## config.mk

```make
export PLATFORM = ihp-sg13g2
export DESIGN_NAME = riscv_id_ex_stage
export DESIGN_NICKNAME = d
export VERILOG_FILES = /design/src/rtl/riscv_pipe_pkg.sv /design/src/rtl/riscv_load_use_detect.sv /design/src/rtl/riscv_id_ex_stage.sv
export SDC_FILE = /design/constraint.sdc
export NUM_CORES = 1
export LEC_CHECK = 0
export BUFFER_PORTS_ARGS = -buffer_cell sg13g2_buf_2
export CORE_AREA = 18 18 197 200
export DETAILED_ROUTE_END_ITERATION = 6
export DIE_AREA = 0 0 215 218
export GPL_ROUTABILITY_DRIVEN = 0
export GPL_TIMING_DRIVEN = 1
export PLACE_DENSITY = 0.82
export SLEW_MARGIN = 20
export SYNTH_ARGS = -nofsm -noshare
export SYNTH_HDL_FRONTEND = slang
export SYNTH_HIERARCHICAL = 1
export SYNTH_SLANG_ARGS = --single-unit
```

## constraint.sdc

```tcl
create_clock -name clk -period 1.86 [get_ports clk]
set_input_delay 0.093 -clock clk [delete_from_list [all_inputs] [get_ports clk]]
set_output_delay 0.093 -clock clk [all_outputs]
set_load 0.02 [all_outputs]
```

## src/rtl/riscv_pipe_pkg.sv

```systemverilog
// Shared pipeline definitions: control-word packing, bubble encoding and
// the WB->ID write-through match used when ID/EX captures register data.
package riscv_pipe_pkg;

  localparam int XLEN_DEF = 32;
  localparam int CTRL_W   = 12;

  // id_ctrl / ex_ctrl packing:
  // {reg_write, mem_read, mem_write, mem_to_reg, alu_src, branch, jump, alu_op[3:0], pc_src}
  localparam int CTRL_REG_WRITE  = 11;
  localparam int CTRL_MEM_READ   = 10;
  localparam int CTRL_MEM_WRITE  = 9;
  localparam int CTRL_MEM_TO_REG = 8;
  localparam int CTRL_ALU_SRC    = 7;
  localparam int CTRL_BRANCH     = 6;
  localparam int CTRL_JUMP       = 5;
  localparam int CTRL_ALU_OP_HI  = 4;
  localparam int CTRL_ALU_OP_LO  = 1;
  localparam int CTRL_PC_SRC     = 0;

  typedef logic [CTRL_W-1:0] ctrl_t;
  typedef logic [4:0]        reg_addr_t;

  localparam ctrl_t BUBBLE_CTRL = '0;

  // x0 is hard-wired to zero, so a WB write to x0 must never be bypassed.
  function automatic logic wb_hits(input logic wb_we, input reg_addr_t wb_rd,
                                   input reg_addr_t rs_addr);
    return wb_we && (wb_rd != 5'd0) && (wb_rd == rs_addr);
  endfunction

endpackage

```

## src/rtl/riscv_load_use_detect.sv

```systemverilog
// Combinational load-use hazard check: the load sitting in EX produces a
// register that the instruction in ID actually reads.
module riscv_load_use_detect
  import riscv_pipe_pkg::*;
(
  input  logic      ex_valid,
  input  logic      ex_mem_read,
  input  reg_addr_t ex_rd_addr,
  input  logic      id_valid,
  input  reg_addr_t id_rs1_addr,
  input  reg_addr_t id_rs2_addr,
  input  logic      id_uses_rs1,
  input  logic      id_uses_rs2,
  output logic      load_use
);

  logic rs1_match;
  logic rs2_match;

  always_comb begin
    rs1_match = id_uses_rs1 && (id_rs1_addr == ex_rd_addr);
    rs2_match = id_uses_rs2 && (id_rs2_addr == ex_rd_addr);
    load_use  = ex_valid && ex_mem_read && (ex_rd_addr != 5'd0) && id_valid &&
                (rs1_match || rs2_match);
  end

endmodule

```

## src/rtl/riscv_id_ex_stage.sv

```systemverilog
// ID/EX pipeline register with load-use bubble insertion, flush, global hold,
// WB->ID write-through on capture and a bubble performance counter.
module riscv_id_ex_stage
  import riscv_pipe_pkg::*;
#(
  parameter int XLEN  = XLEN_DEF,
  parameter int CNT_W = 32
) (
  input  logic             clk,
  input  logic             rst,
  input  logic             hold,
  input  logic             flush,
  input  logic             id_valid,
  input  logic [XLEN-1:0]  id_pc,
  input  logic [4:0]       id_rs1_addr,
  input  logic [4:0]       id_rs2_addr,
  input  logic             id_uses_rs1,
  input  logic             id_uses_rs2,
  input  logic [XLEN-1:0]  id_rs1_data,
  input  logic [XLEN-1:0]  id_rs2_data,
  input  logic [XLEN-1:0]  id_imm,
  input  logic [4:0]       id_rd_addr,
  input  logic [11:0]      id_ctrl,
  input  logic             wb_reg_write,
  input  logic [4:0]       wb_rd_addr,
  input  logic [XLEN-1:0]  wb_data,
  output logic             stall_if_id,
  output logic             ex_valid,
  output logic [XLEN-1:0]  ex_pc,
  output logic [XLEN-1:0]  ex_rs1_data,
  output logic [XLEN-1:0]  ex_rs2_data,
  output logic [XLEN-1:0]  ex_imm,
  output logic [4:0]       ex_rs1_addr,
  output logic [4:0]       ex_rs2_addr,
  output logic [4:0]       ex_rd_addr,
  output logic [11:0]      ex_ctrl,
  output logic             ex_mem_read,
  output logic             ex_reg_write,
  output logic [CNT_W-1:0] bubble_count
);

  localparam logic [CNT_W-1:0] CNT_ONE = 1;

  // Flow control: id_valid marks a real instruction in ID; stall_if_id is the
  // backpressure to IF and IF/ID. While stalled, ID re-presents the same
  // instruction and this stage loads a bubble instead of capturing it.
  // hold freezes this stage outright and is not folded into stall_if_id.

  logic             ex_valid_q,    ex_valid_d;
  logic [XLEN-1:0]  ex_pc_q,       ex_pc_d;
  logic [XLEN-1:0]  ex_rs1_data_q, ex_rs1_data_d;
  logic [XLEN-1:0]  ex_rs2_data_q, ex_rs2_data_d;
  logic [XLEN-1:0]  ex_imm_q,      ex_imm_d;
  logic [4:0]       ex_rs1_addr_q, ex_rs1_addr_d;
  logic [4:0]       ex_rs2_addr_q, ex_rs2_addr_d;
  logic [4:0]       ex_rd_addr_q,  ex_rd_addr_d;
  ctrl_t            ex_ctrl_q,     ex_ctrl_d;
  logic [CNT_W-1:0] bubble_cnt_q,  bubble_cnt_d;
  logic             load_use;

  riscv_load_use_detect u_load_use_detect (
    .ex_valid    (ex_valid_q),
    .ex_mem_read (ex_ctrl_q[CTRL_MEM_READ]),
    .ex_rd_addr  (ex_rd_addr_q),
    .id_valid    (id_valid),
    .id_rs1_addr (id_rs1_addr),
    .id_rs2_addr (id_rs2_addr),
    .id_uses_rs1 (id_uses_rs1),
    .id_uses_rs2 (id_uses_rs2),
    .load_use    (load_use)
  );

  // A flush already kills the dependent instruction, so no stall is needed.
  assign stall_if_id = load_use & ~flush & ~rst;

  always_comb begin
    ex_valid_d    = ex_valid_q;
    ex_pc_d       = ex_pc_q;
    ex_rs1_data_d = ex_rs1_data_q;
    ex_rs2_data_d = ex_rs2_data_q;
    ex_imm_d      = ex_imm_q;
    ex_rs1_addr_d = ex_rs1_addr_q;
    ex_rs2_addr_d = ex_rs2_addr_q;
    ex_rd_addr_d  = ex_rd_addr_q;
    ex_ctrl_d     = ex_ctrl_q;
    bubble_cnt_d  = bubble_cnt_q;
    if (!hold) begin
      if (flush || load_use) begin
        ex_valid_d    = 1'b0;
        ex_pc_d       = '0;
        ex_rs1_data_d = '0;
        ex_rs2_data_d = '0;
        ex_imm_d      = '0;
        ex_rs1_addr_d = '0;
        ex_rs2_addr_d = '0;
        ex_rd_addr_d  = '0;
        ex_ctrl_d     = BUBBLE_CTRL;
        bubble_cnt_d  = bubble_cnt_q + CNT_ONE;
      end else begin
        ex_valid_d    = id_valid;
        ex_pc_d       = id_pc;
        ex_rs1_data_d = wb_hits(wb_reg_write, wb_rd_addr, id_rs1_addr) ? wb_data : id_rs1_data;
        ex_rs2_data_d = wb_hits(wb_reg_write, wb_rd_addr, id_rs2_addr) ? wb_data : id_rs2_data;
        ex_imm_d      = id_imm;
        ex_rs1_addr_d = id_rs1_addr;
        ex_rs2_addr_d = id_rs2_addr;
        ex_rd_addr_d  = id_rd_addr;
        ex_ctrl_d     = id_valid ? id_ctrl : BUBBLE_CTRL;
      end
    end
  end

  always_ff @(posedge clk) begin
    if (rst) begin
      ex_valid_q    <= 1'b0;
      ex_pc_q       <= '0;
      ex_rs1_data_q <= '0;
      ex_rs2_data_q <= '0;
      ex_imm_q      <= '0;
      ex_rs1_addr_q <= '0;
      ex_rs2_addr_q <= '0;
      ex_rd_addr_q  <= '0;
      ex_ctrl_q     <= BUBBLE_CTRL;
      bubble_cnt_q  <= '0;
    end else begin
      ex_valid_q    <= ex_valid_d;
      ex_pc_q       <= ex_pc_d;
      ex_rs1_data_q <= ex_rs1_data_d;
      ex_rs2_data_q <= ex_rs2_data_d;
      ex_imm_q      <= ex_imm_d;
      ex_rs1_addr_q <= ex_rs1_addr_d;
      ex_rs2_addr_q <= ex_rs2_addr_d;
      ex_rd_addr_q  <= ex_rd_addr_d;
      ex_ctrl_q     <= ex_ctrl_d;
      bubble_cnt_q  <= bubble_cnt_d;
    end
  end

  assign ex_valid     = ex_valid_q;
  assign ex_pc        = ex_pc_q;
  assign ex_rs1_data  = ex_rs1_data_q;
  assign ex_rs2_data  = ex_rs2_data_q;
  assign ex_imm       = ex_imm_q;
  assign ex_rs1_addr  = ex_rs1_addr_q;
  assign ex_rs2_addr  = ex_rs2_addr_q;
  assign ex_rd_addr   = ex_rd_addr_q;
  assign ex_ctrl      = ex_ctrl_q;
  assign ex_mem_read  = ex_ctrl_q[CTRL_MEM_READ];
  assign ex_reg_write = ex_ctrl_q[CTRL_REG_WRITE];
  assign bubble_count = bubble_cnt_q;

endmodule

```

# After elaboration in Yosys (flattened, before gate mapping)

Cells that the tools add are included.

$add $sub $neg: 1
Multipliers: 0
Div/mod/pow operators: 0
Order comparisons: 0
Eq/ne operators: 4
Shifts and indexed selects: 0
Multiplexer cells: 12
Bitwise logic cells: 5
Reduce and logical (&&, ||, !) cells: 14

Operators with widths:

| cell                    | number |
|---|---|
| $mux W32                | 6 |
| $add A32 B1 Y32 const B | 1 |
| $mux W12                | 2 |
| $eq A5 B5 Y1            | 4 |
| $mux W5                 | 3 |
| $reduce_bool A5 Y1      | 2 |
| $logic_and A1 B1 Y1     | 9 |
| $not A1 Y1              | 3 |
| $and A1 B1 Y1           | 2 |
| $logic_or A1 B1 Y1      | 2 |
| $reduce_and A2 Y1       | 1 |
| $mux W1                 | 1 |

Flip-flop bits (word level): 188
Bits in latches: 0
Memory bits (writable): 0
ROM bits: 0
Input port bits: 200
Output and inout bits: 191
Word-level logic and storage cells: 46
Memories: 0

# Longest topological paths before layout

Gate-level depths: netlist of the first run.

Depth in word-level cells: 6
Gate-level depth with buffers: 11
Gate-level depth less buffers: 9

# Cells and area by module

The synthesis of the first run kept the hierarchy.

Modules (own cells, without submodules):

| module                | instances | cells each | area each (um^2) | sequential area each (um^2) |
|---|---|---|---|---|
| riscv_id_ex_stage     | 1         | 855        | 15437.1          | 9209.9 |
| riscv_load_use_detect | 1         | 18         | 246.8            | 0.0 |

# Worst setup path before layout of the first run

Ideal clock, no wire load.

Path type: reg2reg
Start: reg ex_rd_addr_q[2], in the netlist ex_rd_addr[2]
End: reg bubble_cnt_q[29], in the netlist bubble_count[29]
Library setup time: 0.125 ns
Arrival: 1.428 ns
Required time: 1.735 ns
Setup slack: 0.308 ns
Stages on the path, launching flop included: 12
Path buffers: 2
Clock period less this slack: 1.552 ns
Cells stage by stage: dfrbpq_1 -> xor2_1 -> nor4_2 -> nand3_1 -> a21oi_1 -> nor2_1 -> nor3_2 -> buf_8 -> nand3_1 -> buf_4 -> or3_1 -> a21oi_2

Longest elaborated chain between the ends: 6
Elaborated cells between the ends (all ways): 11
Classes of those cells: eq/ne (2); reduce/logical (9)

RTL lines:

| element                                                   | RTL line                                                                              | text |
|---|---|---|
| start, declared                                           | riscv_id_ex_stage.sv:56                                                               | `logic [4:0] ex_rd_addr_q, ex_rd_addr_d;` |
| start signal, assigned                                    | riscv_id_ex_stage.sv:133                                                              | `ex_rd_addr_q <= ex_rd_addr_d;` |
| $eq A5 B5 Y1, or another cell as far along                | riscv_load_use_detect.sv:21                                                           | `rs1_match = id_uses_rs1 && (id_rs1_addr == ex_rd_addr);` |
| $logic_and A1 B1 Y1 (on tied branches)                    | riscv_load_use_detect.sv:21, riscv_load_use_detect.sv:22, riscv_load_use_detect.sv:23 |  |
| $logic_or A1 B1 Y1 or $logic_and A1 B1 Y1 (tied branches) | riscv_load_use_detect.sv:24, riscv_load_use_detect.sv:23                              |  |
| $logic_and A1 B1 Y1 *                                     | riscv_load_use_detect.sv:23                                                           | `load_use = ex_valid && ex_mem_read && (ex_rd_addr != 5'd0) && id_valid &&` |
| named net load_use                                        | riscv_id_ex_stage.sv:59                                                               | `logic load_use;` |
| $logic_or A1 B1 Y1 *                                      | riscv_id_ex_stage.sv:88                                                               | `if (flush \|\| load_use) begin` |
| $reduce_and A2 Y1 (no line) *                             | n/a                                                                                   |  |
| end signal, assigned                                      | riscv_id_ex_stage.sv:135                                                              | `bubble_cnt_q <= bubble_cnt_d;` |
| end, declared                                             | riscv_id_ex_stage.sv:58                                                               | `logic [CNT_W-1:0] bubble_cnt_q, bubble_cnt_d;` |

Mark *: on every way through the listed nets, which the timed path passes. The rest lies on a longest branch.
A chain may end at the register's enable or synchronous reset.

# Worst setup path in the final report of the first run

Start: reg ex_rd_addr_q[4], in the netlist ex_rd_addr[4]
End: reg bubble_cnt_q[26], in the netlist bubble_count[26]

The elaborated chain is that of the path after synthesis.

==> results of run 1 <==
tightest hold or removal path: stages:
cell and delay [ps]:
buf_2 110, nor2_1 70, xnor2_1 90, nor2_1 40
routing by layer:
metal	GRT usage, %	share of wire (%)
Metal4	3.25	13
Metal3	21.5	39
Metal5	0	0.12
Metal2	41.7	48
path summary, 6_finish.rpt:
path	from	slack [ps]	depth (start not counted)	to
min	hold	70	4	bubble_count[0]$_SDFFE_PP0P_
min reg2reg	ex_rs2_data[18]$_SDFFE_PP0N_	300	2	ex_rs2_data[18]$_SDFFE_PP0N_
max	ex_rd_addr[4]$_SDFFE_PP0N_	80	11	bubble_count[26]$_SDFFE_PP0P_
max reg2reg	ex_rd_addr[4]$_SDFFE_PP0N_	80	11	bubble_count[26]$_SDFFE_PP0P_
registers in the layout, indices dropped and copies added, names as in the netlist:
name          count
ex_rs1_data      32
ex_ctrl          12
ex_rs2_addr       5
ex_rs2_data      32
ex_valid          1
ex_rd_addr        5
ex_pc            32
ex_imm           32
ex_rs1_addr       5
bubble_count     32
final cells by class:
class                           instances  share of cell area, %
Timing Repair Buffer                  707                   30.0
Inverter                                2                 0.0427
Multi-Input combinational cell        602                   22.4
Sequential cell                       188                   36.2
Clock buffer                           49                   5.90
Clock inverter                          4                 0.0855
Tie cell                              188                   5.36
cell families after synthesis:
| family | after synthesis |
|---|---|
| xor gates and xnor gates | 44 |
| other | 1 |
| and+or+nand+nor | 449 |
| AOI/OAI and AO/OA | 109 |
| buffers and inverters | 82 |
| DFF | 188 |
synth_stat cells, types with 8 or more instances:
| library cell | instances |
|---|---|
| buf_4 | 12 |
| a22oi_1 | 91 |
| dfrbpq_1 | 188 |
| nor2_1 | 120 |
| o21ai_1 | 8 |
| nand3_1 | 205 |
| xor2_1 | 29 |
| buf_1 | 44 |
| xnor2_1 | 15 |
| or3_1 | 10 |
| a21oi_1 | 9 |
| buf_2 | 19 |
| nand4_1 | 15 |
| nand2_1 | 73 |
metrics by stage:
stage	TNS, ps	worst slack (ps)	instance area, µm²	hold slack, ps	std cells
after global placement	0	82.0	20700	281	1486
after CTS	0	19.7	25300	5.15	1730
after detailed placement	0	11.3	20700	282	1486
after floorplan	0	308	17000	217	1060
after global routing	-27.1	-17.8	25500	58.9	1740
final	0	81.4	25500	68.9	1740
power groups by stage:
stage                     combinational (mW)  clock [mW]  sequential, mW
after floorplan                        0.235           0            5.78
after CTS                              0.890        3.84            5.68
after global routing                    1.02        4.05            5.69
after global placement                 0.622           0            5.72
after detailed placement               0.633           0            5.72
final                                  0.972        3.89            5.69
repair_timing:
| item | CTS | global route |
|---|---|---|
| cloned | 0 | 0 |
| hold buffers | 191 | 0 |
| setup buffers | 0 | 10 |
| endpoints found under the hold margin | 155 | 0 |
| pin swaps | 0 | 8 |
| setup endpoints to repair | 2 | 131 |
| gates resized for setup | 1 | 19 |
==> out/summary.txt, run 1 <==
outcome - complete, but fails checks
failing checks - max-fanout violations
H-tree depth - 5
most frequent cells in the layout - buf_2 (405), nand3_1 (205), dlygate4sd3_1 (191), tiehi (188), dfrbpq_1 (183)
synthesis-stage register bit count - 188
CP startpoint kind - flip-flop
number of port buffers - 390
crit end category - flip-flop
Detail Route Antenna Nets - 0
Slew Viols, Final - 0
Final Power - 10.5 mW
worst min path class - in -> reg
Switch Pwr - 1.88 mW
XOR/XNOR share of the synthesized area - 4.07%
Cell Rows - 47
Slew @ Worst Pin - 345 ps
Worst-Skew Late Latency - 370 ps
diode count - 0
vias - 10.9k
FMAX - 562 MHz
first-pass GRT wire length - 83600 µm
fill count - 1035
CTS clk-pin slew, worst paths - 30 ps
crit-path max FO - 8
IO Pins - 391
Static Leakage - 659 nW
Final #Nets - 1938
share of layout cells above drive strength 1 - 27.5%
vias in the first global route - 10.4k
post-synthesis compound-gate area fraction - 7.37%
largest net degree at the start of global routing - 17
DR WL Metal3 - 22800 µm
Metal4 WL - 7680 µm
peak supply drop - 0.00818 V
Clock Tree Root - buf_8
most common cell after layout, fill and taps aside - buf_2
Seq. cell area - 9220 µm²
period utilization - 95.6%
Final Skew - 7.42 ps
gr ovfl total - 0
n_taps - 0
Ys Warns - 4
core area - 31700 µm²
WL Metal2 - 28700 µm
CP bufs+invs - 2
power density over the cells - 414 nW/µm²
CP max stage delay - 220 ps
GRT Total Usage - 16.0%
post-synthesis sequential area ratio - 58.7%
setup violators final - 0
# clock sinks - 188
Area Overhead vs Synth - 62.4%
RSZ-0062 raised after global routing - yes
DRC - 0
antenna violations before repair - 0
DPL Wire Length - 35500 µm
# Max-Cap Violations - 0
Clk network pwr share - 36.9%
vias per cell - 6.28
Seq pwr share - 53.9%
top_reg_cell synth - dfrbpq_1
Die H - 218 µm
Req. time, crit path - 2100 ps
Die ar. - 46900 µm²
final core utilization - 80.3%
count of cell types in the netlist - 29
Final min period - 1780 ps
Mapped Area - 15700 µm²
largest cells by area after synthesis - dfrbpq_1 (59%), nand3_1 (12%), a22oi_1 (6.3%), nor2_1 (5.6%), nand2_1 (3.4%)
Synth top area share - 58.7%
Simple-Gate Fraction of Synth Area - 24.7%
WL/cell - 34.1 µm
Initial Util - 49.5%
multi-input logic area - 5710 µm²
Num CTS Buffers - 49
CTS tree - done
clk buf depth - 3
Syn Inst Count - 873
cell chain of the critical path - xor2_1 -> nor4_2 -> nand3_1 -> a21oi_2 -> nor2_2 -> nor3_2 -> nand3_1 -> buf_2 -> buf_1 -> o21ai_1 -> a21oi_1
Comb pwr share - 9.2%
Slew HR - 86.2%
slowest CP cell - dfrbpq_2
Routed WL - 59300 µm
Final Hold Viols - 0
Synth area leader - dfrbpq_1
endpoint arrival time on the critical path - 2020 ps
Detailed Routing Iterations Pass 1 - 5
Starting DRT DRC Count - 1069
die width - 215 µm
post-synthesis mux area share - 0%
CP Class - reg -> reg
cell family contributing the most delay on the critical path - simple AND/OR/NAND/NOR gates
Avg Inst Size Synth - 18.0 µm²
max-fanout violation count - 1
sw frac - 17.8%
CP most frequent cell - nand3_1
Pint - 8.67 mW
combinational family with the most area after synthesis - simple AND/OR/NAND/NOR gates
Power figures use the tool's default switching activity.
==> run 2: changes to the inputs <==
--- a/config.mk
+++ b/config.mk
@@ -6,9 +6,9 @@
 export NUM_CORES = 1
 export LEC_CHECK = 0
 export BUFFER_PORTS_ARGS = -buffer_cell sg13g2_buf_2
-export CORE_AREA = 18 18 197 200
+export CORE_AREA = 30 30 209 212
 export DETAILED_ROUTE_END_ITERATION = 6
-export DIE_AREA = 0 0 215 218
+export DIE_AREA = 0 0 239 242
 export GPL_ROUTABILITY_DRIVEN = 0
 export GPL_TIMING_DRIVEN = 1
 export PLACE_DENSITY = 0.82
==> constraint.sdc (replaced) <==
create_clock -name clk -period 1.9 [get_ports clk]
set_input_delay 0.095 -clock clk [delete_from_list [all_inputs] [get_ports clk]]
set_output_delay 0.095 -clock clk [all_outputs]
set_load 0.02 [all_outputs]
==> run 2 against run 1 <==
The run still ends with max-fanout violations unresolved. First-iteration DRC count down 2.8%. Via count down 1.5%. Global-route usage down 2.2 points. Critical endpoint is now bubble_count[15]$_SDFFE_PP0P_. Power down 2.1%. Non-clock buffer count down 1. Cell count about the same. Count of clock-buffer cells in the layout unchanged. Sequential share of layout area about the same. Largest power group unchanged. Sequential cell count unchanged. Worst hold slack worse by 14 ps.
==> out/summary.txt, run 2 (synthesis results as in run 1) <==
Switch Pwr - 1.84 mW
Num CTS Buffers - 49
CTS tree - done
Comb pwr share - 9.2%
worst setup margin - 29.8 ps
Cell Rows - 48
outcome - complete, but fails checks
Final Power - 10.3 mW
DR WL Metal3 - 24700 µm
Final #Nets - 1937
Area Overhead vs Synth - 62.3%
n_taps - 0
Initial Util - 48.4%
crit-path max FO - 8
RSZ-0062 raised after global routing - yes
endpoint arrival time on the critical path - 2100 ps
Metal4 WL - 6870 µm
vias - 10.8k
power density over the cells - 406 nW/µm²
die width - 239 µm
WL/cell - 36.1 µm
Routed WL - 62700 µm
IO Pins - 391
CP startpoint kind - flip-flop
# Max-Cap Violations - 0
fill count - 1138
top sig layer - Metal5
worst min path class - in -> reg
H-tree depth - 5
CP Class - reg -> reg
Starting DRT DRC Count - 1039
Slew HR - 83.5%
sw frac - 17.8%
Pint - 8.49 mW
FMAX - 535 MHz
Detailed Routing Iterations Pass 1 - 5
Slew @ Worst Pin - 415 ps
DPL Wire Length - 39700 µm
Static Leakage - 690 nW
crit end category - flip-flop
DRC - 0
Worst-Skew Late Latency - 370 ps
number of port buffers - 390
peak supply drop - 0.00775 V
vias per cell - 6.19
max-fanout violation count - 1
largest net degree at the start of global routing - 17
most frequent cells in the layout - buf_2 (401), nand3_1 (205), dlygate4sd3_1 (191), dfrbpq_1 (188), tiehi (188)
period utilization - 98.4%
Final Hold Viols - 0
most common cell after layout, fill and taps aside - buf_2
gr ovfl total - 0
Final min period - 1870 ps
worst setup slack after placement - 43.0 ps
Seq pwr share - 53.9%
antenna violations before repair - 0
vias in the first global route - 10.4k
Die ar. - 57800 µm²
Die H - 242 µm
diode count - 0
# clock sinks - 188
first-pass GRT wire length - 88000 µm
GRT Total Usage - 13.9%
Final Skew - 6.51 ps
failing checks - max-fanout violations
core area - 32400 µm²
CTS clk-pin slew, worst paths - 30 ps
Slew Viols, Final - 0
clk buf depth - 3
Clk network pwr share - 36.9%
Clock Tree Root - buf_8
Req. time, crit path - 2130 ps
WL Metal2 - 31000 µm
share of layout cells above drive strength 1 - 26.9%
Detail Route Antenna Nets - 0
setup violators final - 0
## run 2: cell count changes in the layout (fill, tap and decap cells not counted), sizes merged
| cell | previous run | this run |
|---|---|---|
| buf | 565 | 564 |
## run 2: path summary, 6_finish.rpt
kind | startpoint | end | slack, ps | cells after the start
setup / recovery | ex_rd_addr[2]$_SDFFE_PP0N_ | bubble_count[15]$_SDFFE_PP0P_ | 30 | 10
hold / removal | id_valid | ex_valid$_SDFFE_PP0N_ | 50 | 4
setup reg to reg | ex_rd_addr[2]$_SDFFE_PP0N_ | bubble_count[15]$_SDFFE_PP0P_ | 30 | 10
hold reg to reg | ex_rs1_data[14]$_SDFFE_PP0N_ | ex_rs1_data[14]$_SDFFE_PP0N_ | 310 | 2
## run 2: timing repair
| item | CTS | global route |
|---|---|---|
| pin swaps | 0 | 4 |
| setup endpoints to repair | 1 | 42 |
| hold buffers | 191 | 0 |
| hold endpoints to repair | 159 | 0 |
| gates resized for setup | 1 | 7 |
| setup buffers | 0 | 6 |
## run 2: layout make-up
| type | count | area, µm² | area share, % |
|---|---|---|---|
| Clock buffer | 49 | 1500 | 5.91 |
| Inverter | 2 | 10.9 | 0.0428 |
| Clock inverter | 4 | 21.8 | 0.0855 |
| Timing Repair Buffer | 706 | 7650 | 30.0 |
| Sequential cell | 188 | 9210 | 36.2 |
| Multi-Input combinational cell | 602 | 5700 | 22.4 |
| Tie cell | 188 | 1360 | 5.36 |
## run 2: power groups by stage
| stage | Combinational, mW | Sequential, mW | Clock [mW] |
|---|---|---|---|
| after floorplan | 0.230 | 5.66 | 0 |
| after global placement | 0.625 | 5.60 | 0 |
| after detailed placement | 0.637 | 5.60 | 0 |
| after CTS | 0.888 | 5.55 | 3.77 |
| after global routing | 1.01 | 5.56 | 3.99 |
| final | 0.955 | 5.56 | 3.81 |
## run 2: critical path, cell delays in order (launching register included)
cell,delay [ps]
dfrbpq_1,240
xor2_1,120
nor4_2,160
nand3_1,130
a21oi_2,140
nor2_1,110
nor3_2,190
buf_2,190
nand4_1,180
xor2_1,160
nor2_1,120
## run 2: per-stage QoR
stage / setup TNS, ps / area, µm² / cells / hold slack [ps] / utilization [%]
3_3_place_gp: 0 / 20700 / 1489 / 284 / 64.0
4_1_cts: 0 / 25400 / 1733 / 12.7 / 78.4
6_report: 0 / 25500 / 1739 / 54.5 / 78.6
2_1_floorplan: 0 / 17000 / 1060 / 219 / -
3_5_place_dp: 0 / 20700 / 1489 / 288 / 64.0
5_1_grt: -45.4 / 25500 / 1739 / 48.7 / 78.6
## run 2: metal layers
layer / global-route usage (%) / vias up
Metal4: 2.49 / 8
Metal2: 36.1 / 5198
Metal5: 0 / -
Metal3: 19.1 / 790
Metal1: - / 4768
==> run 3: changes to the inputs <==
--- a/config.mk
+++ b/config.mk
@@ -5,13 +5,14 @@
 export SDC_FILE = /design/constraint.sdc
 export NUM_CORES = 1
 export LEC_CHECK = 0
+export ABC_AREA = 1
 export BUFFER_PORTS_ARGS = -buffer_cell sg13g2_buf_2
-export CORE_AREA = 30 30 209 212
+export CORE_AREA = 30 30 210 213
 export DETAILED_ROUTE_END_ITERATION = 6
-export DIE_AREA = 0 0 239 242
+export DIE_AREA = 0 0 240 243
 export GPL_ROUTABILITY_DRIVEN = 0
 export GPL_TIMING_DRIVEN = 1
-export PLACE_DENSITY = 0.82
+export PLACE_DENSITY = 0.81
 export SLEW_MARGIN = 20
 export SYNTH_ARGS = -nofsm -noshare
 export SYNTH_HDL_FRONTEND = slang
==> run 3 against run 2 <==
Cell count up 7.5%. Sequential cell count unchanged. Fmax down 26%. Sequential power about the same. The run ends with max-fanout violations, negative setup slack unresolved. Critical path type unchanged.
==> out/summary.txt, run 3 <==
post-synthesis sequential area ratio - 58.1%
# clock sinks - 188
most common cell after layout, fill and taps aside - buf_2
# Max-Cap Violations - 0
worst setup margin - -624 ps
Slew HR - 89.7%
Seq pwr share - 54.1%
post-route design area - 25800 µm²
Worst Hold Slack - 17.0 ps
Num CTS Buffers - 49
GRT Total Usage - 12.9%
Pint - 8.46 mW
R2R depth - 21
Final #Nets - 2067
Die ar. - 58300 µm²
DR WL Metal3 - 23300 µm
Simple-Gate Fraction of Synth Area - 15.4%
most frequent cell after synthesis - dfrbpq_1
Synth area leader - dfrbpq_1
Min-Delay Path Depth - 5
WL Metal2 - 30200 µm
Routed WL - 58300 µm
Syn Inst Count - 980
beginning of the critical path - ex_rd_addr[4]$_SDFFE_PP0N_
Static Leakage - 672 nW
crit-path max FO - 5
largest net degree at the start of global routing - 17
FMAX - 396 MHz
Worst Hold End - ex_rs1_data[28]$_SDFFE_PP0N_
Initial Util - 48.7%
Avg Inst Size Synth - 16.2 µm²
endpoint arrival time on the critical path - 2770 ps
first-pass GRT wire length - 83500 µm
failing checks - max-fanout violations, negative setup slack
XOR/XNOR share of the synthesized area - 1.37%
post-synthesis mux area share - 0%
Switch Pwr - 1.80 mW
Metal4 WL - 4800 µm
Final Hold Viols - 0
Req. time, crit path - 2140 ps
power density over the cells - 398 nW/µm²
Area Overhead vs Synth - 62.7%
clk buf depth - 3
vias - 10.7k
most frequent cells in the layout - buf_2 (411), tiehi (188), dfrbpq_1 (183), buf_1 (157), dlygate4sd3_1 (148)
CTS tree - done
WL/cell - 31.2 µm
CP Class - reg -> reg
CTS clk-pin slew, worst paths - 30 ps
Slew Viols, Final - 0
R2R Path Start - ex_rd_addr[4]$_SDFFE_PP0N_
H-tree depth - 5
number of port buffers - 390
Worst-Skew Late Latency - 370 ps
share of layout cells above drive strength 1 - 27.9%
antenna violations before repair - 0
post-synthesis compound-gate area fraction - 18.1%
combinational family with the most area after synthesis - compound AO/OA/AOI/OAI gates
top_reg_cell synth - dfrbpq_1
outcome - complete, but fails checks
vias in the first global route - 10.6k
die width - 240 µm
Final min period - 2520 ps
Slew @ Worst Pin - 257 ps
count of cell types in the netlist - 27
diode count - 0
Mapped Area - 15800 µm²
top post-synthesis cells by count - dfrbpq_1 (188), a21oi_1 (135), nor2_1 (125), inv_1 (100), nand2_1 (98)
Starting DRT DRC Count - 1094
gr ovfl total - 0
Clock Tree Root - buf_8
Final Power - 10.3 mW
setup tns final - -6790 ps
n_taps - 0
Final Skew - 5.57 ps
largest cells by area after synthesis - dfrbpq_1 (58%), a21oi_1 (7.7%), a22oi_1 (6.2%), nor2_1 (5.7%), nand2_1 (4.5%)
worst setup slack after placement - -460 ps
Ys Warns - 4
synthesis-stage register bit count - 188
DRC - 0
Detailed Routing Iterations Pass 1 - 5
CP startpoint kind - flip-flop
RSZ-0062 raised after global routing - yes
setup violators final - 16
crit end category - flip-flop
r2r setup slk - -620 ps
vias per cell - 5.74
Cell Rows - 48
IO Pins - 391
core area - 32600 µm²
peak supply drop - 0.00795 V
placed cell areas - 21300 µm²
HP Start - id_rs1_data[28]
sw frac - 17.6%
Synth top area share - 58.1%
worst min path class - in -> reg
max-fanout violation count - 1
period utilization - 133%
DPL Wire Length - 40800 µm
Comb pwr share - 9.2%
Clk network pwr share - 36.8%
r2r endpoint - bubble_count[24]$_SDFFE_PP0P_
Die H - 243 µm
Detail Route Antenna Nets - 0
-- run 3: metrics by stage --
step | instances | utilization [%]
after global placement | 1632 | 65.5
after detailed placement | 1632 | 65.5
after floorplan | 1167 | -
final | 1870 | 79.2
after CTS | 1888 | 79.1
after global routing | 1870 | 79.2
-- run 3: area by class of cell --
cell class | instances | area [µm²]
sequential | 188 | 9220
clock inverter | 4 | 21.8
tie | 188 | 1360
timing repair buffer | 721 | 7410
clock buffer | 50 | 1510
fill | 1162 | 6780
inverter | 102 | 579
multi-input combinational | 617 | 5690
-- run 3: how the worst max path moves through the flow --
stage	depth (start not counted)	slack [ps]	end
CTS	18	-380	bubble_count[27]$_SDFFE_PP0P_
global route	21	-790	bubble_count[29]$_SDFFE_PP0P_
global placement	19	-350	bubble_count[27]$_SDFFE_PP0P_
finish	21	-620	bubble_count[24]$_SDFFE_PP0P_
detailed placement	19	-460	bubble_count[28]$_SDFFE_PP0P_
floorplan	18	-420	bubble_count[27]$_SDFFE_PP0P_
-- run 3: metal layers --
metal	track usage (%)	vias up	share of wire, %
Metal1	-	5045	-
Metal2	34.0	5051	52
Metal3	18.0	625	40
Metal4	1.41	4	8.2
Metal5	0	-	0.036
-- run 3: timing repair --
item,CTS,global route
endpoints found under the setup margin,14,66
pin swaps,12,25
gates resized for setup,20,42
endpoints found under the hold margin,142,0
setup buffers,54,24
hold buffers,149,0
-- run 3: cells by family after synthesis --
logic type | Yosys count
buffers and inverters | 174
other | 1
AOI/OAI and AO/OA | 297
and+or+nand+nor | 305
DFF | 188
xor gates and xnor gates | 15
-- run 3: critical path, cell delays in order (launching register included) --
cell and delay (ps):
dfrbpq_2 210, buf_1 90, o21ai_1 90, nor2_2 100
nand2_2 60, a21oi_2 90, nor2_2 60, nor2_2 70
nand3_1 140, nor3_2 150, buf_2 110, nand4_1 90
buf_2 120, nor3_2 130, nand4_1 120, buf_2 130
nor3_2 90, nand4_1 160, nor3_2 170, buf_1 120
nor2_2 30, nor3_2 80
-- run 3: power groups by stage --
stage / clock network, mW / logic (mW) / registers (mW)
floorplan: 0 / 0.254 / 5.66
global placement: 0 / 0.679 / 5.59
detailed placement: 0 / 0.692 / 5.59
CTS: 3.79 / 0.890 / 5.55
global route: 3.96 / 1.01 / 5.56
finish: 3.77 / 0.944 / 5.55
